The PDK used here is IHP SG13G2 with a modified .lib file: the timing, capacitance and power values were changed, while the .lef, .gds and wire RC files are unchanged. All results below are for the modified .lib, and differ from what the original PDK gives.

<file path="src/rtl/tcam_cfg_bus_arbiter.sv">
// Round-robin owner of the TCAM config register bus: one requester holds it for a whole frame, then a guard gap.
// Forwarded words appear 1 cycle after the granted requester drives them; the grant start waits while the TCAM is busy.
module tcam_cfg_bus_arbiter #(
    parameter int NUM_REQ            = 4,
    parameter int REQ_ID_WIDTH       = 2,
    parameter int REG_ADDR_BUS_WIDTH = 8,
    parameter int REG_DATA_BUS_WIDTH = 16,
    parameter int GAP_CYCLES         = 4,
    parameter int TIMEOUT_CYCLES     = 255
) (
    input  logic                                     clk,
    input  logic                                     rst,
    input  logic [NUM_REQ-1:0]                       i_req,
    input  logic [NUM_REQ-1:0]                       i_req_we,
    input  logic [NUM_REQ*REG_ADDR_BUS_WIDTH-1:0]    i_req_we_addr,
    input  logic [NUM_REQ*REG_DATA_BUS_WIDTH-1:0]    i_req_we_din,
    input  logic [NUM_REQ-1:0]                       i_req_we_din_v,
    input  logic [NUM_REQ-1:0]                       i_req_last,
    input  logic                                     i_tcam_busy,
    output logic [NUM_REQ-1:0]                       o_gnt,
    output logic                                     o_reg_bus_we,
    output logic [REG_ADDR_BUS_WIDTH-1:0]            o_reg_bus_we_addr,
    output logic [REG_DATA_BUS_WIDTH-1:0]            o_reg_bus_we_din,
    output logic                                     o_reg_bus_we_din_v,
    output logic                                     o_arb_busy,
    output logic                                     o_timeout,
    output logic [REQ_ID_WIDTH-1:0]                  o_timeout_id
);

    localparam int GAP_W = $clog2(GAP_CYCLES + 1);
    localparam logic [GAP_W-1:0] GAP_LAST = GAP_W'(GAP_CYCLES - 1);
    localparam logic [7:0] TO_LAST = 8'(TIMEOUT_CYCLES - 1);

    typedef enum logic [1:0] {
        IDLE     = 2'd0,
        WAIT_RDY = 2'd1,
        XFER     = 2'd2,
        GAP      = 2'd3
    } state_t;

    state_t                          state;
    state_t                          state_nxt;
    logic [REQ_ID_WIDTH-1:0]         gnt_id;
    logic [REQ_ID_WIDTH-1:0]         rr_ptr;
    logic [REQ_ID_WIDTH-1:0]         sel_id;
    logic [REQ_ID_WIDTH-1:0]         rr_nxt;
    logic [7:0]                      idle_cnt;
    logic [GAP_W-1:0]                gap_cnt;

    logic                            g_req;
    logic                            g_we;
    logic                            g_dv;
    logic                            g_last;
    logic [REG_ADDR_BUS_WIDTH-1:0]   g_addr;
    logic [REG_DATA_BUS_WIDTH-1:0]   g_din;

    logic                            word_vld;
    logic                            fwd;
    logic                            end_last;
    logic                            to_hit;
    logic                            xfer_end;

    // Only the owner's lanes are ever looked at; everyone else is muted here.
    always_comb begin
        g_req  = 1'b0;
        g_we   = 1'b0;
        g_dv   = 1'b0;
        g_last = 1'b0;
        g_addr = '0;
        g_din  = '0;
        for (int k = 0; k < NUM_REQ; k++) begin
            if (gnt_id == REQ_ID_WIDTH'(k)) begin
                g_req  = i_req[k];
                g_we   = i_req_we[k];
                g_dv   = i_req_we_din_v[k];
                g_last = i_req_last[k];
                g_addr = i_req_we_addr[k*REG_ADDR_BUS_WIDTH +: REG_ADDR_BUS_WIDTH];
                g_din  = i_req_we_din[k*REG_DATA_BUS_WIDTH +: REG_DATA_BUS_WIDTH];
            end
        end
    end

    // First pending request at or after rr_ptr, wrapping.
    always_comb begin
        int  idx;
        logic found;
        idx    = 0;
        found  = 1'b0;
        sel_id = '0;
        for (int i = 0; i < NUM_REQ; i++) begin
            idx = int'(rr_ptr) + i;
            if (idx >= NUM_REQ) begin
                idx = idx - NUM_REQ;
            end
            if (!found && i_req[idx]) begin
                found  = 1'b1;
                sel_id = REQ_ID_WIDTH'(idx);
            end
        end
    end

    assign word_vld = g_we & g_dv;
    assign fwd      = (state == XFER) & g_req & word_vld;
    assign end_last = fwd & g_last;
    // A valid word clears the idle count, so last always beats timeout.
    assign to_hit   = (state == XFER) & g_req & ~word_vld & (idle_cnt == TO_LAST);
    assign xfer_end = (state == XFER) & (~g_req | end_last | to_hit);
    assign rr_nxt   = (gnt_id == REQ_ID_WIDTH'(NUM_REQ - 1)) ? '0 : gnt_id + 1'b1;

    always_ff @(posedge clk) begin
        if (rst) begin
            state <= IDLE;
        end else begin
            state <= state_nxt;
        end
    end

    always_comb begin
        state_nxt = state;
        case (state)
            IDLE:     if (|i_req)       state_nxt = WAIT_RDY;
            WAIT_RDY: if (!i_tcam_busy) state_nxt = XFER;
            XFER:     if (xfer_end)     state_nxt = GAP;
            GAP:      if (gap_cnt == GAP_LAST) state_nxt = IDLE;
            default:  state_nxt = IDLE;
        endcase
    end

    always_comb begin
        o_gnt      = '0;
        o_arb_busy = (state != IDLE);
        for (int k = 0; k < NUM_REQ; k++) begin
            if (state == XFER && gnt_id == REQ_ID_WIDTH'(k)) begin
                o_gnt[k] = 1'b1;
            end
        end
    end

    always_ff @(posedge clk) begin
        if (rst) begin
            gnt_id             <= '0;
            rr_ptr             <= '0;
            idle_cnt           <= '0;
            gap_cnt            <= '0;
            o_reg_bus_we       <= 1'b0;
            o_reg_bus_we_din_v <= 1'b0;
            o_reg_bus_we_addr  <= '0;
            o_reg_bus_we_din   <= '0;
            o_timeout          <= 1'b0;
            o_timeout_id       <= '0;
        end else begin
            if (state == IDLE && |i_req) begin
                gnt_id <= sel_id;
            end

            if (xfer_end) begin
                rr_ptr <= rr_nxt;
            end

            if (state == XFER && !word_vld) begin
                idle_cnt <= idle_cnt + 8'd1;
            end else begin
                idle_cnt <= '0;
            end

            if (state == GAP) begin
                gap_cnt <= gap_cnt + 1'b1;
            end else begin
                gap_cnt <= '0;
            end

            o_reg_bus_we       <= fwd;
            o_reg_bus_we_din_v <= fwd;
            if (fwd) begin
                o_reg_bus_we_addr <= g_addr;
                o_reg_bus_we_din  <= g_din;
            end

            o_timeout <= to_hit;
            if (to_hit) begin
                o_timeout_id <= gnt_id;
            end
        end
    end

endmodule

</file>
<file path="config.mk">
export PLATFORM = ihp-sg13g2
export DESIGN_NAME = tcam_cfg_bus_arbiter
export DESIGN_NICKNAME = d
export VERILOG_FILES = /design/src/rtl/tcam_cfg_bus_arbiter.sv
export SDC_FILE = /design/constraint.sdc
export NUM_CORES = 1
export LEC_CHECK = 0
export ABC_AREA = 0
export BUFFER_PORTS_ARGS = -buffer_cell sg13g2_buf_2
export CAP_MARGIN = 20
export CORE_ASPECT_RATIO = 1.75
export CORE_UTILIZATION = 30
export CTS_BUF_LIST = sg13g2_buf_16
export DETAILED_ROUTE_END_ITERATION = 12
export LIB_FILES = /design/modified/sg13g2_stdcell_typ_1p20V_25C.lib
export SETUP_SLACK_MARGIN = 0.3
export SLEW_MARGIN = 20
export SYNTH_ARGS = -nofsm -noshare
export SYNTH_HDL_FRONTEND = slang
export SYNTH_SLANG_ARGS = --single-unit
</file>
<file path="constraint.sdc">
create_clock -name clk -period 2 [get_ports clk]
set_input_delay 0.3 -clock clk [delete_from_list [all_inputs] [get_ports clk]]
set_output_delay 0.3 -clock clk [all_outputs]
set_load 0.05 [all_outputs]
</file>
<file path="ihp-sg13g2_excerpts/config.mk">
# Some lines of ihp-sg13g2/config.mk
# The design's config.mk overrides what is set with ?=.
export DONT_USE_CELLS += \
sg13g2_lgcp_1 \
sg13g2_sighold \
sg13g2_slgcp_1 \
sg13g2_dfrbp_2
export MIN_ROUTING_LAYER    ?= Metal2
export MAX_ROUTING_LAYER    ?= Metal5
</file>
<file path="ihp-sg13g2_excerpts/tech.lef">
# Some lines of ihp-sg13g2/lef/sg13g2_tech.lef
LAYER Metal1
  TYPE ROUTING ;
  DIRECTION HORIZONTAL ;
  PITCH 0.42 ;
  WIDTH 0.16 ;
END Metal1
LAYER Metal2
  TYPE ROUTING ;
  DIRECTION VERTICAL ;
  PITCH 0.48 ;
  WIDTH 0.20 ;
END Metal2
LAYER Metal3
  TYPE ROUTING ;
  DIRECTION HORIZONTAL ;
  PITCH 0.42 ;
  WIDTH 0.20 ;
END Metal3
LAYER Metal4
  TYPE ROUTING ;
  DIRECTION VERTICAL ;
  PITCH 0.48 ;
  WIDTH 0.20 ;
END Metal4
LAYER Metal5
  TYPE ROUTING ;
  DIRECTION HORIZONTAL ;
  PITCH 0.42 ;
  WIDTH 0.20 ;
END Metal5
# Some lines of ihp-sg13g2/lef/sg13g2_stdcell.lef
SITE CoreSite
  CLASS CORE ;
  SIZE 0.48 BY 3.78 ;
END CoreSite
</file>
<file path="ihp-sg13g2_excerpts/setRC.tcl">
# Some lines of ihp-sg13g2/setRC.tcl
# Resistance in kohm and capacitance in pF, per um of wire. Final timing uses extracted values instead.
set_layer_rc -layer Metal2 -resistance 2.53519E-03 -capacitance 1.69121E-04
set_layer_rc -layer Metal3 -resistance 1.54329E-03 -capacitance 1.82832E-04
set_layer_rc -layer Metal4 -resistance 6.31424E-04 -capacitance 1.66454E-04
set_layer_rc -layer Metal5 -resistance 6.84051E-04 -capacitance 8.57431E-05
set_wire_rc -signal -resistance 2.07259E-03 -capacitance 1.73072E-04
set_wire_rc -clock -resistance 2.48603E-03 -capacitance 1.44812E-04
</file>
<file path="ihp-sg13g2_excerpts/modified/cells.lib">
/* modified .lib (not the original values) */
/* An excerpt, not the whole library; the values are the modified ones that the flow read. Cells:
   for some kinds of gate, the type with the most instances after synthesis of the first run. It
   also covers part of the worst setup path after synthesis of the first run. Some of that path's
   arcs have their delay table, with only the index points near the path's slews and loads. The
   other tables are samples, cut to their first index points. Everything else is left out. */
/* /design/modified/sg13g2_stdcell_typ_1p20V_25C.lib (modified) */
library (sg13g2_stdcell_typ_1p20V_25C) {
  delay_model : table_lookup;
  capacitive_load_unit (1,pf);
  leakage_power_unit : "1pW";
  time_unit : "1ns";
  voltage_unit : "1V";
  nom_voltage : 1.2;
  power_lut_template (POWER_7x7ds1) {
    variable_1 : input_transition_time;
    variable_2 : total_output_net_capacitance;
  }
  lu_table_template (TIMING_DELAY_7x7ds1) {
    variable_1 : input_net_transition;
    variable_2 : total_output_net_capacitance;
  }
  power_lut_template (passive_POWER_7x1ds1) {
    variable_1 : input_transition_time;
  }
  cell (sg13g2_a21oi_1) {
    area : 9.072;
    cell_leakage_power : 255.284;
    pin (Y) {
      direction : "output";
      function : "!((A1*A2)+B1)";
      max_capacitance : 0.3;
      timing () {
        related_pin : "A2";
        timing_sense : negative_unate;
        timing_type : combinational;
        cell_fall (TIMING_DELAY_7x7ds1) {
          index_1 ("0.0186, 0.0966, 0.174");
          index_2 ("0.001, 0.0234, 0.039");
          values ( \
            "0.0515972, 0.163127, 0.238659", \
            "0.0855797, 0.207188, 0.283346", \
            "0.107918, 0.245349, 0.324573" \
          );
        }
      }
    }
    pin (A1) {
      direction : "input";
      capacitance : 0.00403865;
    }
    pin (A2) {
      direction : "input";
      capacitance : 0.00408632;
    }
    pin (B1) {
      direction : "input";
      capacitance : 0.00385691;
    }
  }
  cell (sg13g2_and2_1) {
    area : 9.072;
    cell_leakage_power : 181.645;
    pin (X) {
      direction : "output";
      function : "(A*B)";
      max_capacitance : 0.3;
      timing () {
        related_pin : "A";
        timing_sense : positive_unate;
        timing_type : combinational;
        cell_rise (TIMING_DELAY_7x7ds1) {
          index_1 ("0.0186, 0.0966, 0.174");
          index_2 ("0.001, 0.0234");
          values ( \
            "0.124639, 0.253954", \
            "0.185156, 0.316301", \
            "0.224869, 0.357567" \
          );
        }
      }
    }
    pin (A) {
      direction : "input";
      capacitance : 0.00236458;
    }
    pin (B) {
      direction : "input";
      capacitance : 0.00235859;
    }
  }
  cell (sg13g2_buf_1) {
    area : 7.2576;
    cell_leakage_power : 189.745;
    pin (X) {
      direction : "output";
      function : "A";
      max_capacitance : 0.3;
    }
    pin (A) {
      direction : "input";
      capacitance : 0.00301031;
    }
  }
  cell (sg13g2_buf_2) {
    area : 9.072;
    pin (X) {
      direction : "output";
      function : "A";
      max_capacitance : 0.6;
      timing () {
        related_pin : "A";
        timing_sense : positive_unate;
        timing_type : combinational;
        cell_fall (TIMING_DELAY_7x7ds1) {
          index_1 ("0.0966, 0.174, 0.3294");
          index_2 ("0.001, 0.0468");
          values ( \
            "0.128474, 0.211397", \
            "0.15996, 0.245397", \
            "0.204381, 0.296098" \
          );
        }
      }
    }
    pin (A) {
      direction : "input";
      capacitance : 0.00348362;
    }
  }
  cell (sg13g2_dfrbpq_1) {
    area : 48.9888;
    cell_leakage_power : 1092.5;
    pin (Q) {
      direction : "output";
      function : "IQ";
      max_capacitance : 0.3;
      timing () {
        related_pin : "CLK";
        timing_sense : non_unate;
        timing_type : rising_edge;
        cell_rise (TIMING_DELAY_7x7ds1) {
          index_1 ("0.0186, 0.0966");
          index_2 ("0.001, 0.0234, 0.039");
          values ( \
            "0.262604, 0.372214, 0.444985", \
            "0.325723, 0.436299, 0.509265" \
          );
        }
      }
    }
    pin (CLK) {
      direction : "input";
      capacitance : 0.0026312;
      internal_power () {
        rise_power (passive_POWER_7x1ds1) {
          index_1 ("0.0186, 0.0966");
          values ( \
            "0.0148027, 0.0142851" \
          );
        }
      }
    }
    pin (D) {
      direction : "input";
      capacitance : 0.00134864;
    }
    pin (RESET_B) {
      direction : "input";
      capacitance : 0.00483233;
    }
    ff (IQ,IQN) {
      clear : "RESET_B'";
      clocked_on : "CLK";
      next_state : "D";
    }
  }
  cell (sg13g2_inv_1) {
    area : 5.4432;
    cell_leakage_power : 98.285;
    pin (Y) {
      direction : "output";
      function : "!(A)";
      max_capacitance : 0.3;
      timing () {
        related_pin : "A";
        timing_sense : negative_unate;
        timing_type : combinational;
        cell_rise (TIMING_DELAY_7x7ds1) {
          index_1 ("0.0186, 0.0966");
          index_2 ("0.001, 0.0234, 0.039");
          values ( \
            "0.0322866, 0.133288, 0.201175", \
            "0.0625384, 0.199985, 0.270577" \
          );
        }
      }
    }
    pin (A) {
      direction : "input";
      capacitance : 0.00329757;
    }
  }
  cell (sg13g2_mux4_1) {
    area : 38.1024;
    cell_leakage_power : 818.356;
    pin (X) {
      direction : "output";
      function : "(A0*(!S0*!S1))+(A1*(S0*!S1))+(A2*(!S0*S1))+(A3*(S0*S1))";
      max_capacitance : 0.3;
      timing () {
        related_pin : "A0";
        timing_sense : positive_unate;
        timing_type : combinational;
        cell_rise (TIMING_DELAY_7x7ds1) {
          index_1 ("0.0186, 0.0966");
          index_2 ("0.001, 0.0234");
          values ( \
            "0.137493, 0.217175", \
            "0.170446, 0.250263" \
          );
        }
      }
      internal_power () {
        related_pin : "S1";
        rise_power (POWER_7x7ds1) {
          index_1 ("0.0186, 0.0966");
          index_2 ("0.001, 0.0234, 0.039");
          values ( \
            "0.0103367, 0.0107526, 0.0108161", \
            "0.0107445, 0.0112483, 0.0112813" \
          );
        }
      }
    }
    pin (A0) {
      direction : "input";
      capacitance : 0.00250416;
    }
    pin (A1) {
      direction : "input";
      capacitance : 0.00248377;
    }
    pin (A2) {
      direction : "input";
      capacitance : 0.00250295;
    }
    pin (A3) {
      direction : "input";
      capacitance : 0.00255853;
    }
    pin (S0) {
      direction : "input";
      capacitance : 0.0074239;
    }
    pin (S1) {
      direction : "input";
      capacitance : 0.00451624;
    }
  }
  cell (sg13g2_nand2_1) {
    area : 7.2576;
    cell_leakage_power : 127.556;
    pin (Y) {
      direction : "output";
      function : "!(A*B)";
      max_capacitance : 0.3;
      timing () {
        related_pin : "B";
        timing_sense : negative_unate;
        timing_type : combinational;
        cell_rise (TIMING_DELAY_7x7ds1) {
          index_1 ("0.0186, 0.0966");
          index_2 ("0.001, 0.0234");
          values ( \
            "0.0373355, 0.127234", \
            "0.0736536, 0.188197" \
          );
        }
      }
      internal_power () {
        related_pin : "B";
        rise_power (POWER_7x7ds1) {
          index_1 ("0.0186, 0.0966, 0.174");
          index_2 ("0.001, 0.0234");
          values ( \
            "0.00274295, 0.00295042", \
            "0.00252844, 0.002759", \
            "0.00269203, 0.00267228" \
          );
        }
      }
    }
    pin (A) {
      direction : "input";
      capacitance : 0.00314566;
    }
    pin (B) {
      direction : "input";
      capacitance : 0.00324615;
    }
  }
  cell (sg13g2_nand3_1) {
    area : 9.072;
    pin (Y) {
      direction : "output";
      function : "!(A*B*C)";
      max_capacitance : 0.3;
      timing () {
        related_pin : "B";
        timing_sense : negative_unate;
        timing_type : combinational;
        cell_fall (TIMING_DELAY_7x7ds1) {
          index_1 ("0.0966, 0.174");
          index_2 ("0.001, 0.0234");
          values ( \
            "0.111814, 0.314522", \
            "0.135976, 0.359002" \
          );
        }
      }
    }
    pin (A) {
      direction : "input";
      capacitance : 0.00313895;
    }
    pin (B) {
      direction : "input";
      capacitance : 0.00328034;
    }
    pin (C) {
      direction : "input";
      capacitance : 0.0032473;
    }
  }
  cell (sg13g2_nor2_1) {
    area : 7.2576;
    cell_leakage_power : 171.652;
    pin (Y) {
      direction : "output";
      function : "!(A+B)";
      max_capacitance : 0.3;
    }
    pin (A) {
      direction : "input";
      capacitance : 0.00279743;
    }
    pin (B) {
      direction : "input";
      capacitance : 0.00268554;
    }
  }
  cell (sg13g2_nor2b_2) {
    area : 12.7008;
    pin (Y) {
      direction : "output";
      function : "!(A+!B_N)";
      max_capacitance : 0.6;
      timing () {
        related_pin : "B_N";
        timing_sense : positive_unate;
        timing_type : combinational;
        cell_rise (TIMING_DELAY_7x7ds1) {
          index_1 ("0.174, 0.3294, 0.6408");
          index_2 ("0.001, 0.0468, 0.078");
          values ( \
            "0.168778, 0.331018, 0.438175", \
            "0.212886, 0.377029, 0.484231", \
            "0.273918, 0.443417, 0.550639" \
          );
        }
      }
    }
    pin (A) {
      direction : "input";
      capacitance : 0.00521792;
    }
    pin (B_N) {
      direction : "input";
      capacitance : 0.00246603;
    }
  }
  cell (sg13g2_o21ai_1) {
    area : 9.072;
    cell_leakage_power : 205.157;
    pin (Y) {
      direction : "output";
      function : "!((A1+A2)*B1)";
      max_capacitance : 0.3;
      timing () {
        related_pin : "A1";
        timing_sense : negative_unate;
        timing_type : combinational;
        cell_rise (TIMING_DELAY_7x7ds1) {
          index_1 ("0.0186, 0.0966, 0.174");
          index_2 ("0.001, 0.0234, 0.039");
          values ( \
            "0.106278, 0.355567, 0.526265", \
            "0.151604, 0.407091, 0.578238", \
            "0.181076, 0.451186, 0.62296" \
          );
        }
      }
    }
    pin (A1) {
      direction : "input";
      capacitance : 0.00465274;
    }
    pin (A2) {
      direction : "input";
      capacitance : 0.00461003;
    }
    pin (B1) {
      direction : "input";
      capacitance : 0.00442929;
    }
  }
  cell (sg13g2_or3_1) {
    area : 12.7008;
    cell_leakage_power : 268.231;
    pin (X) {
      direction : "output";
      function : "(A+B+C)";
      max_capacitance : 0.3;
      timing () {
        related_pin : "A";
        timing_sense : positive_unate;
        timing_type : combinational;
        cell_rise (TIMING_DELAY_7x7ds1) {
          index_1 ("0.0186, 0.0966");
          index_2 ("0.001, 0.0234");
          values ( \
            "0.110391, 0.226057", \
            "0.180306, 0.296646" \
          );
        }
      }
    }
    pin (A) {
      direction : "input";
      capacitance : 0.00360598;
    }
    pin (B) {
      direction : "input";
      capacitance : 0.00351341;
    }
    pin (C) {
      direction : "input";
      capacitance : 0.00334028;
    }
  }
  cell (sg13g2_tiehi) {
    area : 7.2576;
    cell_leakage_power : 130.649;
    pin (L_HI) {
      direction : "output";
      function : "1";
    }
  }
  cell (sg13g2_xnor2_1) {
    area : 14.5152;
    cell_leakage_power : 348.633;
    pin (Y) {
      direction : "output";
      function : "!(A^B)";
      max_capacitance : 0.3;
      timing () {
        related_pin : "A";
        timing_sense : non_unate;
        timing_type : combinational;
        cell_rise (TIMING_DELAY_7x7ds1) {
          index_1 ("0.0186, 0.0966");
          index_2 ("0.001, 0.0234, 0.039");
          values ( \
            "0.0995449, 0.341139, 0.505715", \
            "0.149946, 0.400007, 0.565249" \
          );
        }
      }
    }
    pin (A) {
      direction : "input";
      capacitance : 0.0069148;
    }
    pin (B) {
      direction : "input";
      capacitance : 0.00625862;
    }
  }
}
</file>
# results with the modified .lib
; After elaboration in Yosys (flattened, before gate mapping)
; Index checks and enable logic that the tools add are counted.
[word_totals]
register_bits = 45
in_bits = 115
out_inout_bits = 34
wordCells = 130
[op_classes]
magnitude_cmp = 8
reduce_logical = 20
eq_ne = 12
bitwise_logic = 13
add_sub_neg = 10
mux = 57
[ops]
columns = operator, n
row1 = "less-than comparator 32 x 4 -> 1 bit, second input constant", 4
row2 = 2-to-1 mux 32 bit, 4
row3 = 2-to-1 mux 16 bit, 4
row4 = 2-to-1 mux 8 bit, 4
row5 = 2-to-1 mux 1 bit, 31
row6 = 2-to-1 mux 2 bit, 9
row7 = "subtractor 3 x 3 -> 4 bit, second input constant", 3
row8 = ">= comparator 3 bit, second input constant", 3
row9 = logical AND 1 bit, 9
row10 = "adder 8 x 1 -> 8 bit, second input constant", 1
row11 = binary-select mux 1 bit (select 2 bit), 4
row12 = "== test 2 bit, second input constant", 4
row13 = "== test 8 bit, second input constant", 1
row14 = "!= test 2 bit, second input constant", 4
row15 = one-hot mux 2 bit (4 select lines), 1
row16 = bitwise AND 1 bit, 7
row17 = "adder 2 x 2 -> 3 bit, second input constant", 2
row18 = "== test 2 x 1 -> 1 bit, second input constant", 2
row19 = zero test 1 bit, 4
row20 = zero test 2 bit, 2
row21 = NOT 1 bit, 4
row22 = AND reduction 4 bit, 1
row23 = OR reduction 2 bit, 2
row24 = OR reduction 4 bit, 1
row25 = other kinds (8), 9

; Logic depth before layout (Yosys ltp)
; Gate-level depths: netlist of the first run.
[logic_depth]
ltp_word = 15
depth_mapped = 7
mapped_depth_nobuf = 5

; Worst setup path after synthesis of the first run
; Ideal clock, no wire load.
[synth_path]
path_type = register to register
from = reg state[1]
to = reg o_reg_bus_we_addr[5]
setup_slack_ps = 147
required_ps = 1771
setup_ps = 229
synth_period_minus_slack_ps = 1853
arrival_ps = 1625
n_path_buf = 1
stages_incl_launch_ff = 7
path_cell_list = dfrbpq_1 > nor2b_2 > nand3_1 > a21o_1 > buf_2 > nand2_1 > a21oi_1
[synth_via]
elab_chain_cells = 3
[synth_rtl]
columns = element, line
row1 = start: declaration, 41  ; state_t state;
row2 = start signal: assignment, 114  ; state <= state_nxt;
row3 = == test 2 bit, 103  ; assign fwd = (state == XFER) & g_req & word_vld;
row4 = bitwise AND 1 bit (2 in series), 103
row5 = end signal: assignment, 175  ; o_reg_bus_we_addr <= g_addr;
row6 = end: declaration, 22  ; output logic [REG_ADDR_BUS_WIDTH-1:0] o_reg_bus_we_addr,
; No other way between the ends.
; A chain may end at the register's enable or synchronous reset.

; Worst setup path after layout of the first run
[layout_path]
from = reg idle_cnt[0]
to = reg rr_ptr[0]
[layout_via]
elab_chain_cells = 4
[layout_rtl]
columns = element, line
row1 = start: declaration, 47  ; logic [7:0] idle_cnt;
row2 = start signal: assignment, 161  ; idle_cnt <= idle_cnt + 8'd1;
row3 = == test 8 bit, 106  ; assign to_hit = (state == XFER) & g_req & ~word_vld & (idle_cnt == TO_LAST);
row4 = bitwise AND 1 bit, 106
row5 = OR 1 bit, 107  ; assign xfer_end = (state == XFER) & (~g_req | end_last | to_hit);
row6 = bitwise AND 1 bit, 107
row7 = end signal: assignment, 157  ; rr_ptr <= rr_nxt;
row8 = end: declaration, 44  ; logic [REQ_ID_WIDTH-1:0] rr_ptr;
; No other way between the ends.

; The excerpt's cells in the synthesized netlist of the first run
[synth_cell_usage]
columns = cell_type, n, area_um2
row1 = nand2_1, 61, 442.7
row2 = dfrbpq_1, 45, 2204.5
row3 = a21oi_1, 33, 299.4
row4 = mux4_1, 26, 990.7
row5 = nor2_1, 20, 145.2
row6 = buf_1, 12, 87.1
row7 = inv_1, 9, 49.0
row8 = xnor2_1, 6, 87.1
row9 = o21ai_1, 6, 54.4
row10 = buf_2, 5, 45.4
row11 = nand3_1, 5, 45.4
row12 = or3_1, 2, 25.4
row13 = and2_1, 2, 18.1
row14 = nor2b_2, 1, 12.7
row15 = tiehi, 1, 7.3
row16 = other types (14), 38, 462.6
row17 = total, 272, 4976.8

; Slew, load and delay along the worst setup path after synthesis of the first run
; Ideal clock, no wire load.
[synth_path_start]
path_type = register to register
launch_clock_arrival_ns = 0.0000
[synth_path_arcs]
columns = cell_type, arc, edge_in_out, in_slew_ns, load_cap_pF, cell_delay_ns, out_arrival_ns
row1 = dfrbpq_1, CLK->Q, rise->rise, 0.0000, 0.0276, 0.3765, 0.3765
row2 = nor2b_2, B_N->Y, rise->rise, 0.2014, 0.0259, 0.2650, 0.6415
row3 = nand3_1, B->Y, rise->fall, 0.1641, 0.0218, 0.3372, 0.9787
row4 = a21o_1, A2->X, fall->fall, 0.3003, 0.0224, 0.2902, 1.2689
row5 = buf_2, A->X, fall->fall, 0.1028, 0.0312, 0.1858, 1.4547
row6 = nand2_1, B->Y, fall->rise, 0.0805, 0.0042, 0.0815, 1.5362
row7 = a21oi_1, A2->Y, rise->fall, 0.1006, 0.0014, 0.0887, 1.6249
[synth_capture]
arrival_ns = 1.6249
required_ns = 1.7714
setup_slack_ns = 0.1465

# results with the modified .lib
==> results list, run 1 <==
* Wirelength, routed: 13800 um
* Post-Syn Area per Cell: 18.3 um2
- CTS clk-pin slew, worst paths: 0.03 ns
- The number of max-fanout violations in the final report was 0.
- The share of the Yosys chip area taken by registers is 0.443.
- Metal3 WL: 4990 um
* CTS tree: done
- Root cell of the clock tree: buf_16
* Leakage power of the design: 1.24 uW
* Slew at the pin closest to its max-slew limit: roughly 0.37 ns
* Area of the die: between 0.02 and 0.03 mm2
- Clock tree synthesis found a total of 45 sinks.
- Post-synthesis sequential element count: 45
* Power per standard cell area: 369 mW/mm2
- The initial utilization of the core area, before any placement, comes to 0.309.
- Fraction of final layout cells sized beyond drive strength 1: 0.450
- Routed length on Metal2: 8690 um
- The detail route stage leaves a number of antenna-violating nets equal to 0.
* Iteration-0 DRC Markers: roughly 110
* Via count: 2758
- NumNets Final: between 600 and 700
- For this run, the leading register cell type out of synthesis is dfrbpq_1.
- Setup total negative slack on the finished layout was measured at 0 ns.
* Minimum period implied by the final worst setup slack: 1.78 ns
- 149 I/O pins were placed.
* Outcome: finished clean
- Type of origin of the critical path: flop
- Maximum frequency from static timing analysis: 561 MHz
* Drt wl/cell: about 26 um
- Synthesized cell area: 0.00498 mm2
- Top cell by count, worst path: a21o_1
* Port Buf Inserts: 148
* Vias in the first global route: 2800
- Overall power consumption after layout is estimated at a little under 3000 uW.
- Counting along the longest clock path gives a buffer depth of 2.
* Antenna diode count: 0
- Peak ir drop on the vdd network: 3.39 mV
- Arrival @ worst endpoint: 1.82 ns
* Headroom to the max-slew limit: 0.852
* Number of DRC violations after detailed routing: 0
- Final-report hold violation count: 0
* Library cells used by synthesis: 29
- Congestion Overflow GR: 0
* Worst-case clock skew: approximately 0.0037 ns
* Fraction of the cycle the final worst path needs: 0.891
- The congestion estimate from routability-driven global placement came to about 0.60.
- The slowest stage of the critical path belongs to the cell or4_1.
- Final setup fails: 0
* Layout overhead on the synthesized area: 58.2%
- After technology mapping, the gate count stands at 272.
- Metal4 WL post-DR: 108 um
- STA classifies the critical path endpoint as a flop.
- For this run, the number of Yosys warnings is 1.
- Initial antenna violation count: 0
- Across every metal layer, demand over resource in global routing totals 0.0670.
* H-tree levels: 3
- Die outline height: between 200 and 250 um
- In this run the worst path has a maximum fanout of 6.
- Cts bufs inserted: 9
- Die Wd: 132 um
- Placeable core region: 0.0161 mm2
- The signal on the critical path passes through nand2b_1 > buf_1 > or4_1 > a21oi_2 > a21o_1 > a21o_1.
- Average vias per placed instance: ~5.3
- First-pass GRT wire length: between 15000 and 20000 um
* Class of the tightest hold or removal check: primary input to flop
- Final Max Tran Viols: 0
- The first TritonRoute pass finished after 4 iterations.
- Hold timing on the final database bottoms out at a slack of 0.388 ns.
* Largest net degree at the start of global routing: 9
- Cell area reported after detailed placement: just under 0.007 mm2
- At the end of the flow the core is filled with cells to 0.488.
- The wire-length estimate of the detail-placed layout is 11100 um.
* Insertion delay of the later-clocked pin in the worst-skew pair: ~0.25 ns
* Unrepaired setup endpoints after global routing: yes
- Critical path required time: 2.04 ns
- Class of the most critical setup path: flop to flop
- MaxCap Viol Count: 0
- During tapcell insertion the tool placed 0 well taps.
- Once layout is done, the placed cells without fillers occupy 0.00787 mm2.
* Floorplan row count: 44
- Largest stage delay on the critical path: 0.39 ns
[metal layers]
layer | vias up | share of wire | GRT usage
Metal5 | - | 0 | 0
Metal3 | 35 | 0.36 | 0.0878
Metal1 | 1486 | - | -
Metal4 | 0 | 0.0078 | 0
Metal2 | 1237 | 0.63 | 0.194
[registers in the layout (all words and copies together) (netlist names)]
name,flops
gnt_id,2
o_timeout,1
o_reg_bus_we_addr,8
o_reg_bus_we_din_v,1
o_timeout_id,2
gap_cnt,3
state,2
o_reg_bus_we_din,16
rr_ptr,2
idle_cnt,8
[area by class of cell]
type	instances	area (um2)
Fill cell	947	8250
Multi-Input combinational cell	199	2720
Sequential cell	45	2220
Timing Repair Buffer	208	2100
Clock buffer	9	408
Tie cell	45	327
Inverter	9	54.4
Clock inverter	7	38.1
[Yosys cell counts, drive strengths merged (2+ instances only)]
cell | instances | area, um2
buf | 18 | 147
dfrbpq | 45 | 2200
a22oi | 2 | 21.7
mux4 | 26 | 991
mux2 | 3 | 54.4
o21ai | 6 | 54.4
or3 | 2 | 25.4
a21o | 5 | 63.5
inv | 9 | 49.0
nor3 | 5 | 45.4
nand3 | 5 | 45.4
a21oi | 34 | 314
and2 | 2 | 18.1
nand2b | 5 | 45.4
xor2 | 3 | 43.5
nand3b | 2 | 25.4
nor4 | 2 | 21.8
xnor2 | 6 | 87.1
nand4 | 2 | 21.8
or2 | 2 | 18.1
nand2 | 61 | 443
nor2 | 20 | 145
a221oi | 4 | 58.1
[final timing paths]
path                   startpoint                   end  slack, ns  cells after the start
min reg2reg  o_reg_bus_we_din[13]  o_reg_bus_we_din[13]       0.50                      2
max                   idle_cnt[0]             rr_ptr[0]       0.22                      6
max reg2reg           idle_cnt[0]             rr_ptr[0]       0.22                      6
min                   i_tcam_busy              state[1]       0.39                      4
[worst max-delay path: cells and delay by family, from the launching register on]
kind,cells,cell delay [ns]
buf+inv,1,0.13
flops,1,0.31
compound gates,3,0.61
simple gates,2,0.53
[logic make-up (layout without fill, tap and decap cells)]
group           count (synthesis)  count (layout)  synth area share
mux                            29              29             0.210
buf+inv                        27             233            0.0394
simple gates                  110             110             0.177
compound gates                 51              51             0.103
xor+xnor                        9               9            0.0262
flops                          45              45             0.443
other cells                     1              45           0.00146
[report_power, final]
group | internal [uW] | switching [uW] | total [uW]
combinational | 226 | 161 | 386
clock | 531 | 319 | 850
sequential | 1660 | 8.05 | 1670
[cell usage in the layout, fill, tap and decap left out, drive strengths merged]
master,instances
nor2b,1
a221oi,4
xor2,3
xnor2,6
a22oi,2
a21oi,34
mux4,26
dfrbpq,45
nand2b,5
buf,217
and2,2
or3,2
tiehi,45
nor3,5
mux2,3
inv,16
or2,2
nor4,2
nand3b,2
o21ai,6
nand4,2
nand3,5
or4,1
nor2,20
a21o,5
nand2,61
[what timing repair did]
action                     CTS  global route
gates resized for setup     33            55
setup endpoints to repair   42            42
pin swaps                    6            21
setup buffers               21            10
hold buffers                 0             0
[metrics by stage]
step / std cells / setup slack, ns
5_1_grt: 522 / 0.125
3_3_place_gp: 475 / 0.144
3_5_place_dp: 475 / 0.0974
6_report: 522 / 0.218
2_1_floorplan: 316 / 0.191
4_1_cts: 512 / 0.263
Power figures use the tool's default switching activity.
==> run 2, diff against run 1 <==
--- a/config.mk
+++ b/config.mk
@@ -9,6 +9,7 @@
 export BUFFER_PORTS_ARGS = -buffer_cell sg13g2_buf_2
 export CAP_MARGIN = 20
 export CORE_ASPECT_RATIO = 1.75
+export CORE_MARGIN = 24
 export CORE_UTILIZATION = 30
 export CTS_BUF_LIST = sg13g2_buf_16
 export DETAILED_ROUTE_END_ITERATION = 12
==> constraint.sdc (replaced) <==
create_clock -name clk -period 1.84 [get_ports clk]
set_input_delay 0.276 -clock clk [delete_from_list [all_inputs] [get_ports clk]]
set_output_delay 0.276 -clock clk [all_outputs]
set_load 0.05 [all_outputs]
# results with the modified .lib
==> run 2 against run 1 <==
Against the previous run:
- sequential cell count stayed put
- fmax decreased by 0.43%
- worst setup slack worse by 0.17 ns
- largest power group unchanged
- combinational power rose by 17%
- sequential share of layout area shrank 0.46 points
- die area increased by 17%
- total power increased by 9.6%
- utilization is 0.89 points higher
- cell count shrank 0.96%
- clock power is 7.8% higher
- critical path depth up 2
==> results list, run 2 (same netlist as run 1, synthesis figures left out) <==
* Maximum frequency from static timing analysis: 559 MHz (-0.43%)
- The largest net degree at the start of global routing came to 9 (unchanged).
- The fill cell instance count of the final layout was 944 (-0.32%).
- Placeable core region: 0.0161 mm2 (unchanged)
- The DRC marker count from the first detailed-route iteration is 159 (+39%).
- The number of flip-flops under the largest register name came to 16 (unchanged).
* Final-report hold violation count: 0 (unchanged)
- Vias in the first global route: 2893 (+3.3%)
- Worst Setup Slack, final: 0.0507 ns (-0.168 ns)
- Initial antenna violation count: 0 (unchanged)
* Worst path bufs/invs: 3 (+2)
- Final Max Tran Viols: 0 (unchanged)
- The number of max-capacitance violations reported is 0 (unchanged).
- Max Buffers Root-to-Sink: 2 (unchanged)
- Unrepaired setup endpoints after global routing: yes
- Die Wd: 145 um (+9.8%)
- The via count came to 2857 (+3.6%).
* Number of iterations in the first detailed-routing pass: 4 (unchanged)
- The maximum VDD drop is 3.82 mV (+13%).
- Crit path max-delay family: buffers and inverters
* Top cell by count, worst path: a21oi_2
- The signal on the critical path passes through nor2b_2 > nand3_1 > buf_2 > a21oi_2 > buf_8 > buf_16 > nand2_2 > a21oi_2.
* Slew at the pin closest to its max-slew limit: 0.375 ns (+0.00496 ns)
- The part of the total power dissipated in the clock network was 0.288 (-0.005).
- Fraction of the cycle the final worst path needs: 0.972 (+0.0816)
* Leakage power of the design: 1.22 uW (-1.5%)
- The number of design rule violations left after detail routing was 0 (unchanged).
* Net switching share of the total power: 0.170 (+0.00222)
* Port Buf Inserts: 148 (unchanged)
- Global routing usage summed across all routing layers: 0.0646 (-0.00241)
* Type of origin of the critical path: flop
- H-tree levels: 3 (unchanged)
* HPWL after detailed placement: 12700 um (+15%)
- The detailed-route vias per instance came to 5.53 (+4.6%).
* Multi-input combinational cell area: 0.00279 mm2 (+2.5%)
- Floorplan row count: 44 (unchanged)
- The number of max-fanout violations in the final report is 0 (unchanged).
- The slowest stage of the critical path belongs to the cell dfrbpq_2.
* NumNets Final: 628 (-0.63%)
- Cts bufs inserted: 9 (unchanged)
- Critical path required time: 1.85 ns (-0.19 ns)
* Power after layout: 3190 uW (+9.6%)
- The relative contribution of combinational cells to total power is 0.142 (+0.009).
- The clock sink total is 45 (unchanged).
- The total internal power was 2640 uW (+9.3%).
* Tap Cells: 0 (unchanged)
- STA classifies the critical path endpoint as a flop.
- The worst-skew pair later-pin latency was 0.25 ns (about the same).
- The clock input transition at the sequential cells of the worst setup and hold paths came to 0.03 ns (about the same).
* Arrival @ worst endpoint: 1.80 ns (-0.02 ns)
- The register share of total power came to 0.570 (-0.004).
- Minimum period implied by the final worst setup slack: 1.79 ns (+0.00765 ns)
- Sequential standard cell area: 0.00222 mm2 (+0.16%)
* CTS tree: done
- Outcome: finished clean
- The global route total overflow came to 0 (unchanged).
- Area of the die: 0.0317 mm2 (+17%)
* Wirelength, routed: 15600 um (+13%)
- First-pass GRT wire length: 22000 um (+11%)
* Headroom to the max-slew limit: 0.850 (-0.00198)
* Fraction of final layout cells sized beyond drive strength 1: 0.493 (+0.0430)
- The wire length per cell after detailed routing is 30.2 um (+14%).
- The final antenna-violating net count was 0 (unchanged).
- The net switching power of the design came to 541 uW (+11%).
* Post-place setup slack: -0.0292 ns (-0.127 ns)
- Placed Instances: 483 (+1.7%)
- The number of antenna diodes is 0 (unchanged).
- Class of the tightest hold or removal check: primary input to flop
* CTS Hold Buffers Added: 0 (unchanged)
- Power per standard cell area: 397 mW/mm2 (+7.7%)
- Top Registers: o_reg_bus_we_din: 16 flops, idle_cnt: 8 flops, o_reg_bus_we_addr: 8 flops
- The register with the most flip-flops in the final layout is o_reg_bus_we_din.
* Effective utilization at floorplan: 0.309 (unchanged)
- Die outline height: 218 um (+6.3%)
- CP Max Fanout: 8 (+2)
- Class of the most critical setup path: flop to flop
- The final standard cell count with taps included and fillers excluded is 517 (-0.96%).
* Commonest non-fill, non-tap cells in the layout: buf_2, tiehi, dfrbpq_1, nand2_2
- The number of primary I/O pins came to 149 (unchanged).
- The area growth from synthesis to layout is 61.1%.
- RePlAce Congestion: 0.603 (+0.95%)
* Leading cell type in the layout, fill and taps excluded: buf_2
- Final setup fails: 0 (unchanged)
* Root cell of the clock tree: buf_16
* Worst-case clock skew: 0.00349 ns (-0.000171 ns)
- The highest cell delay on the worst timing path came to 0.32 ns (-0.07 ns).
## run 2: changes by cell type in the layout (fill, tap and decap cells not counted), moves of 2 or more
cell | previous run | this run
buf_2 | 156 | 151
dfrbpq_2 | 9 | 11
nand2_1 | 40 | 28
buf_8 | 14 | 20
buf_1 | 31 | 28
nor2_2 | 3 | 10
dfrbpq_1 | 36 | 34
buf_4 | 6 | 3
nand2_2 | 21 | 33
nor2_1 | 17 | 10
## run 2: power groups by stage
stage / Sequential (uW) / Clock, uW / Combinational [uW]
after floorplan: 1840 / 0 / 252
after global placement: 1830 / 0 / 380
after detailed placement: 1830 / 0 / 387
after CTS: 1810 / 934 / 415
after global routing: 1820 / 973 / 479
final: 1820 / 916 / 453
## run 2: final timing paths
kind,start,endpoint,slack [ns],cells past startpoint
min reg2reg,idle_cnt[0],idle_cnt[0],0.49,1
max,state[1],o_reg_bus_we_din[0],0.05,8
min,rst,gnt_id[1],0.32,2
max reg2reg,state[1],o_reg_bus_we_din[0],0.05,8
## run 2: layout make-up
type | count | share of cell area
timing repair buffer | 204 | 0.272
multi-input combinational | 199 | 0.348
sequential | 45 | 0.277
inverter | 9 | 0.00679
tie | 45 | 0.0407
clock buffer | 9 | 0.0509
clock inverter | 6 | 0.00407
## run 2: routing by layer
| metal | global-route usage | vias to the layer above | wire [um] |
|---|---|---|---|
| Metal1 | - | 1477 | - |
| Metal3 | 0.0835 | 85 | 5630 |
| Metal5 | 0 | - | 8 |
| Metal4 | 0.00388 | 2 | 492 |
| Metal2 | 0.184 | 1293 | 9490 |
## run 2: metrics by stage
step            util  instance area [um2]  hold slack, ns  setup TNS, ns
6_report       0.497                 8020           0.317              0
5_1_grt        0.497                 8020           0.299         -0.124
4_1_cts        0.470                 7580           0.278              0
3_5_place_dp   0.424                 6840           0.469         -0.122
3_3_place_gp   0.424                 6840           0.463              0
2_1_floorplan      -                 5330           0.461              0
## run 2: repair_timing
action | in CTS | in global routing
setup buffers | 13 | 6
resized for setup | 47 | 65
pin swaps | 15 | 27
setup endpoints to repair | 44 | 45
==> run 3, diff against run 2 <==
--- a/config.mk
+++ b/config.mk
@@ -9,12 +9,11 @@
 export BUFFER_PORTS_ARGS = -buffer_cell sg13g2_buf_2
 export CAP_MARGIN = 20
 export CORE_ASPECT_RATIO = 1.75
-export CORE_MARGIN = 24
 export CORE_UTILIZATION = 30
 export CTS_BUF_LIST = sg13g2_buf_16
 export DETAILED_ROUTE_END_ITERATION = 12
 export LIB_FILES = /design/modified/sg13g2_stdcell_typ_1p20V_25C.lib
-export SETUP_SLACK_MARGIN = 0.3
+export SETUP_SLACK_MARGIN = 0.15
 export SLEW_MARGIN = 20
 export SYNTH_ARGS = -nofsm -noshare
 export SYNTH_HDL_FRONTEND = slang
# results with the modified .lib
==> run 3 against run 2 <==
Against the previous run:
- clock skew rose by 0.0012 ns
- clock-buffer cell count unchanged
- non-clock buffer count decreased by 9
- total power decreased by 1.4%
- critical endpoint is now o_reg_bus_we_din[9]
==> results list, run 3 (same netlist as run 1, synthesis figures left out) <==
- The run finished with clean final reports.
- Sinks on Clock Net: 45 (unchanged)
- The final standard cell count with taps included and fillers excluded is 509 (-1.5%).
- CP Max Fanout: 8 (unchanged)
- Slowest stage cell, crit path: dfrbpq_2
* Layout overhead on the synthesized area: 53.5%
- The number of buffers added to fix hold violations after cts is 0 (unchanged).
* Metal4 WL post-DR: 235 um (-52%)
* Post-route ant nets: 0 (unchanged)
* Congestion Overflow GR: 0 (unchanged)
* First-pass GRT wire length: 19500 um (-11%)
* Placed Instances: 482 (-0.21%)
- The leakage dissipation is 1.26 uW (+2.9%).
- Internal power: 2620 uW (-0.91%)
- Top Registers: o_reg_bus_we_din: 16 flops, idle_cnt: 8 flops, o_reg_bus_we_addr: 8 flops
- The total power divided by cell area is 411 mW/mm2 (+3.5%).
- The net switching power of the design was 522 uW (-3.7%).
* Effective utilization at floorplan: 0.309 (unchanged)
- Via count: 2653 (-7.1%)
- The floorplan core area came to 0.0161 mm2 (unchanged).
- The number of antenna diodes was 0 (unchanged).
- The deepest level of the CTS H-tree came to 3 (unchanged).
* Cell area after layout: 0.00764 mm2 (-4.7%)
- NumNets Final: 619 (-1.4%)
- The total setup violations reported at the end of the flow is 0 (unchanged).
- The register with the most flip-flops in the final layout is o_reg_bus_we_din.
- The arrival time at the worst endpoint came to 1.72 ns (-0.08 ns).
- The worst setup slack before clock tree synthesis is 0.0449 ns (+0.0741 ns).
* CTS clk-pin slew, worst paths: 0.03 ns (about the same)
- The setup path with the least slack is of type flop to flop.
- The wire length per cell after detailed routing is 25.8 um (-15%).
* Vias in the first global route: 2768 (-4.3%)
- The area taken by flip-flops and latches is 0.00222 mm2 (-0.41%).
- Type of origin of the critical path: flop
* Part of the power in combinational logic: 0.128 (-0.014)
- The placer's final routability congestion estimate came to 0.607 (+0.73%).
* Root cell of the clock tree: buf_16
* Wirelength, routed: 13100 um (-16%)
- Number of iterations in the first detailed-routing pass: 4 (unchanged)
- The final cycle utilization of the critical path came to 0.923 (-0.0492).
* Commonest non-fill, non-tap cells in the layout: buf_2, tiehi, nand2_1, dfrbpq_1, a21oi_1
- The worst hold margin is 0.366 ns (+0.0494 ns).
- The width of the chip was 132 um (-8.9%).
* Number of DRC violations after detailed routing: 0 (unchanged)
* Headroom to the max-slew limit: 0.870 (+0.0194)
- Largest stage delay on the critical path: 0.34 ns (+0.02 ns)
* Initial antenna violation count: 0 (unchanged)
- Crit end category: flop
* Minimum period implied by the final worst setup slack: 1.70 ns (-0.0906 ns)
- Leaving out fill and tap cells, the most frequent cell in the layout is buf_2.
- The register share of total power was 0.577 (+0.007).
- The overall die height is 205 um (-6.0%).
- Max reg flops: 16 (unchanged)
- Multi-input combinational cell area: 0.00268 mm2 (-3.9%)
- The setup slack after layout was 0.141 ns (+0.0906 ns).
- The detailed-route vias per instance came to 5.21 (-5.7%).
* Routed length on Metal2: 8050 um (-15%)
* Floorplan row count: 44 (unchanged)
* Critical path required time: 1.86 ns (about the same)
* Area of the die: 0.0272 mm2 (-14%)
- The total number of tap cells is 0 (unchanged).
* Cell area reported after detailed placement: 0.00683 mm2 (about the same)
- Slew at the pin closest to its max-slew limit: 0.327 ns (-0.0486 ns)
* Maximum frequency from static timing analysis: 589 MHz (+5.3%)
- HPWL after detailed placement: 11100 um (-13%)
* Largest net degree at the start of global routing: 9 (unchanged)
- TritonCTS built the clock tree.
- Fraction of final layout cells sized beyond drive strength 1: 0.434 (-0.0590)
* # fillers: 980 (+3.8%)
- Port Buf Inserts: 148 (unchanged)
* Peak ir drop on the vdd network: 8.09 mV (+110%)
- The final clock skew came to 0.00473 ns (+0.00124 ns).
- Iteration-0 DRC Markers: 127 (-20%)
* Global routing usage summed across all routing layers: 0.0656 (+0.000996)
- The signal on the critical path passes through mux2_1 > nand3_1 > buf_1 > a21o_2 > buf_8 > nand2_1 > a21oi_1.
* Setup Total Neg Slack: 0 ns (unchanged)
- Number of I/O pins: 149 (unchanged)
- The worst-skew pair later-pin latency was 0.25 ns (about the same).
- The max-slew violation count is 0 (unchanged).
* Metal3 WL: 4860 um (-14%)
- Clock power frac: 0.294 (+0.006)
- The final number of hold-violating endpoints is 0 (unchanged).
- MaxCap Viol Count: 0 (unchanged)
* Cts bufs inserted: 9 (unchanged)
- The switching power as a share of total power came to 0.166 (-0.00392).
- Max Buffers Root-to-Sink: 2 (unchanged)
- In this run the worst hold path is classified as primary input to flop.
* Unrepaired setup endpoints after global routing: yes
- Max-fanout violation count: 0 (unchanged)
[run 3: cell types whose count changed in the layout (fill, tap and decap cells not counted), sizes merged]
cell,before,now
buf,213,204
inv,15,16
[run 3: final timing paths]
kind,startpoint,to,slack (ns),cells past startpoint
max reg2reg,gnt_id[0],o_reg_bus_we_din[9],0.14,7
min,i_tcam_busy,state[1],0.37,4
min reg2reg,o_reg_bus_we_din[0],o_reg_bus_we_din[0],0.50,2
max,gnt_id[0],o_reg_bus_we_din[9],0.14,7
[run 3: cell type report]
class,instances,area share
timing repair buffer,195,0.251
inverter,9,0.00665
tie,45,0.0427
clock inverter,7,0.00499
sequential,45,0.290
multi-input combinational,199,0.351
clock buffer,9,0.0534
[run 3: metal layers]
metal / part of all wire / GRT usage / up-vias
Metal5: 0 / 0 / -
Metal4: 0.018 / 0.00121 / 0
Metal3: 0.37 / 0.0851 / 16
Metal2: 0.61 / 0.189 / 1176
Metal1: - / - / 1461
[run 3: worst max-delay path: cells and delay by family (launching register included)]
kind | cells | cell delay (ns)
compound gates | 2 | 0.33
buf+inv | 2 | 0.34
flops | 1 | 0.34
mux | 1 | 0.16
simple gates | 2 | 0.30
[run 3: repair_timing]
item / in CTS / in global routing
endpoints found under the setup margin: 41 / 42
pin swaps: 8 / 21
gates resized for setup: 19 / 44
endpoints found under the hold margin: 0 / 0
setup buffers: 6 / 5
[run 3: stage by stage]
step	power, uW	util
after floorplan	2090	-
after global placement	2200	0.424
after detailed placement	2210	0.424
after CTS	3140	0.457
after global routing	3220	0.474
final	3140	0.474
[run 3: power by group through the flow]
stage / Sequential [uW] / Combinational, uW / Clock (uW)
CTS: 1810 / 387 / 942
floorplan: 1840 / 252 / 0
detailed placement: 1830 / 376 / 0
global placement: 1830 / 370 / 0
finish: 1810 / 403 / 924
global route: 1810 / 430 / 980
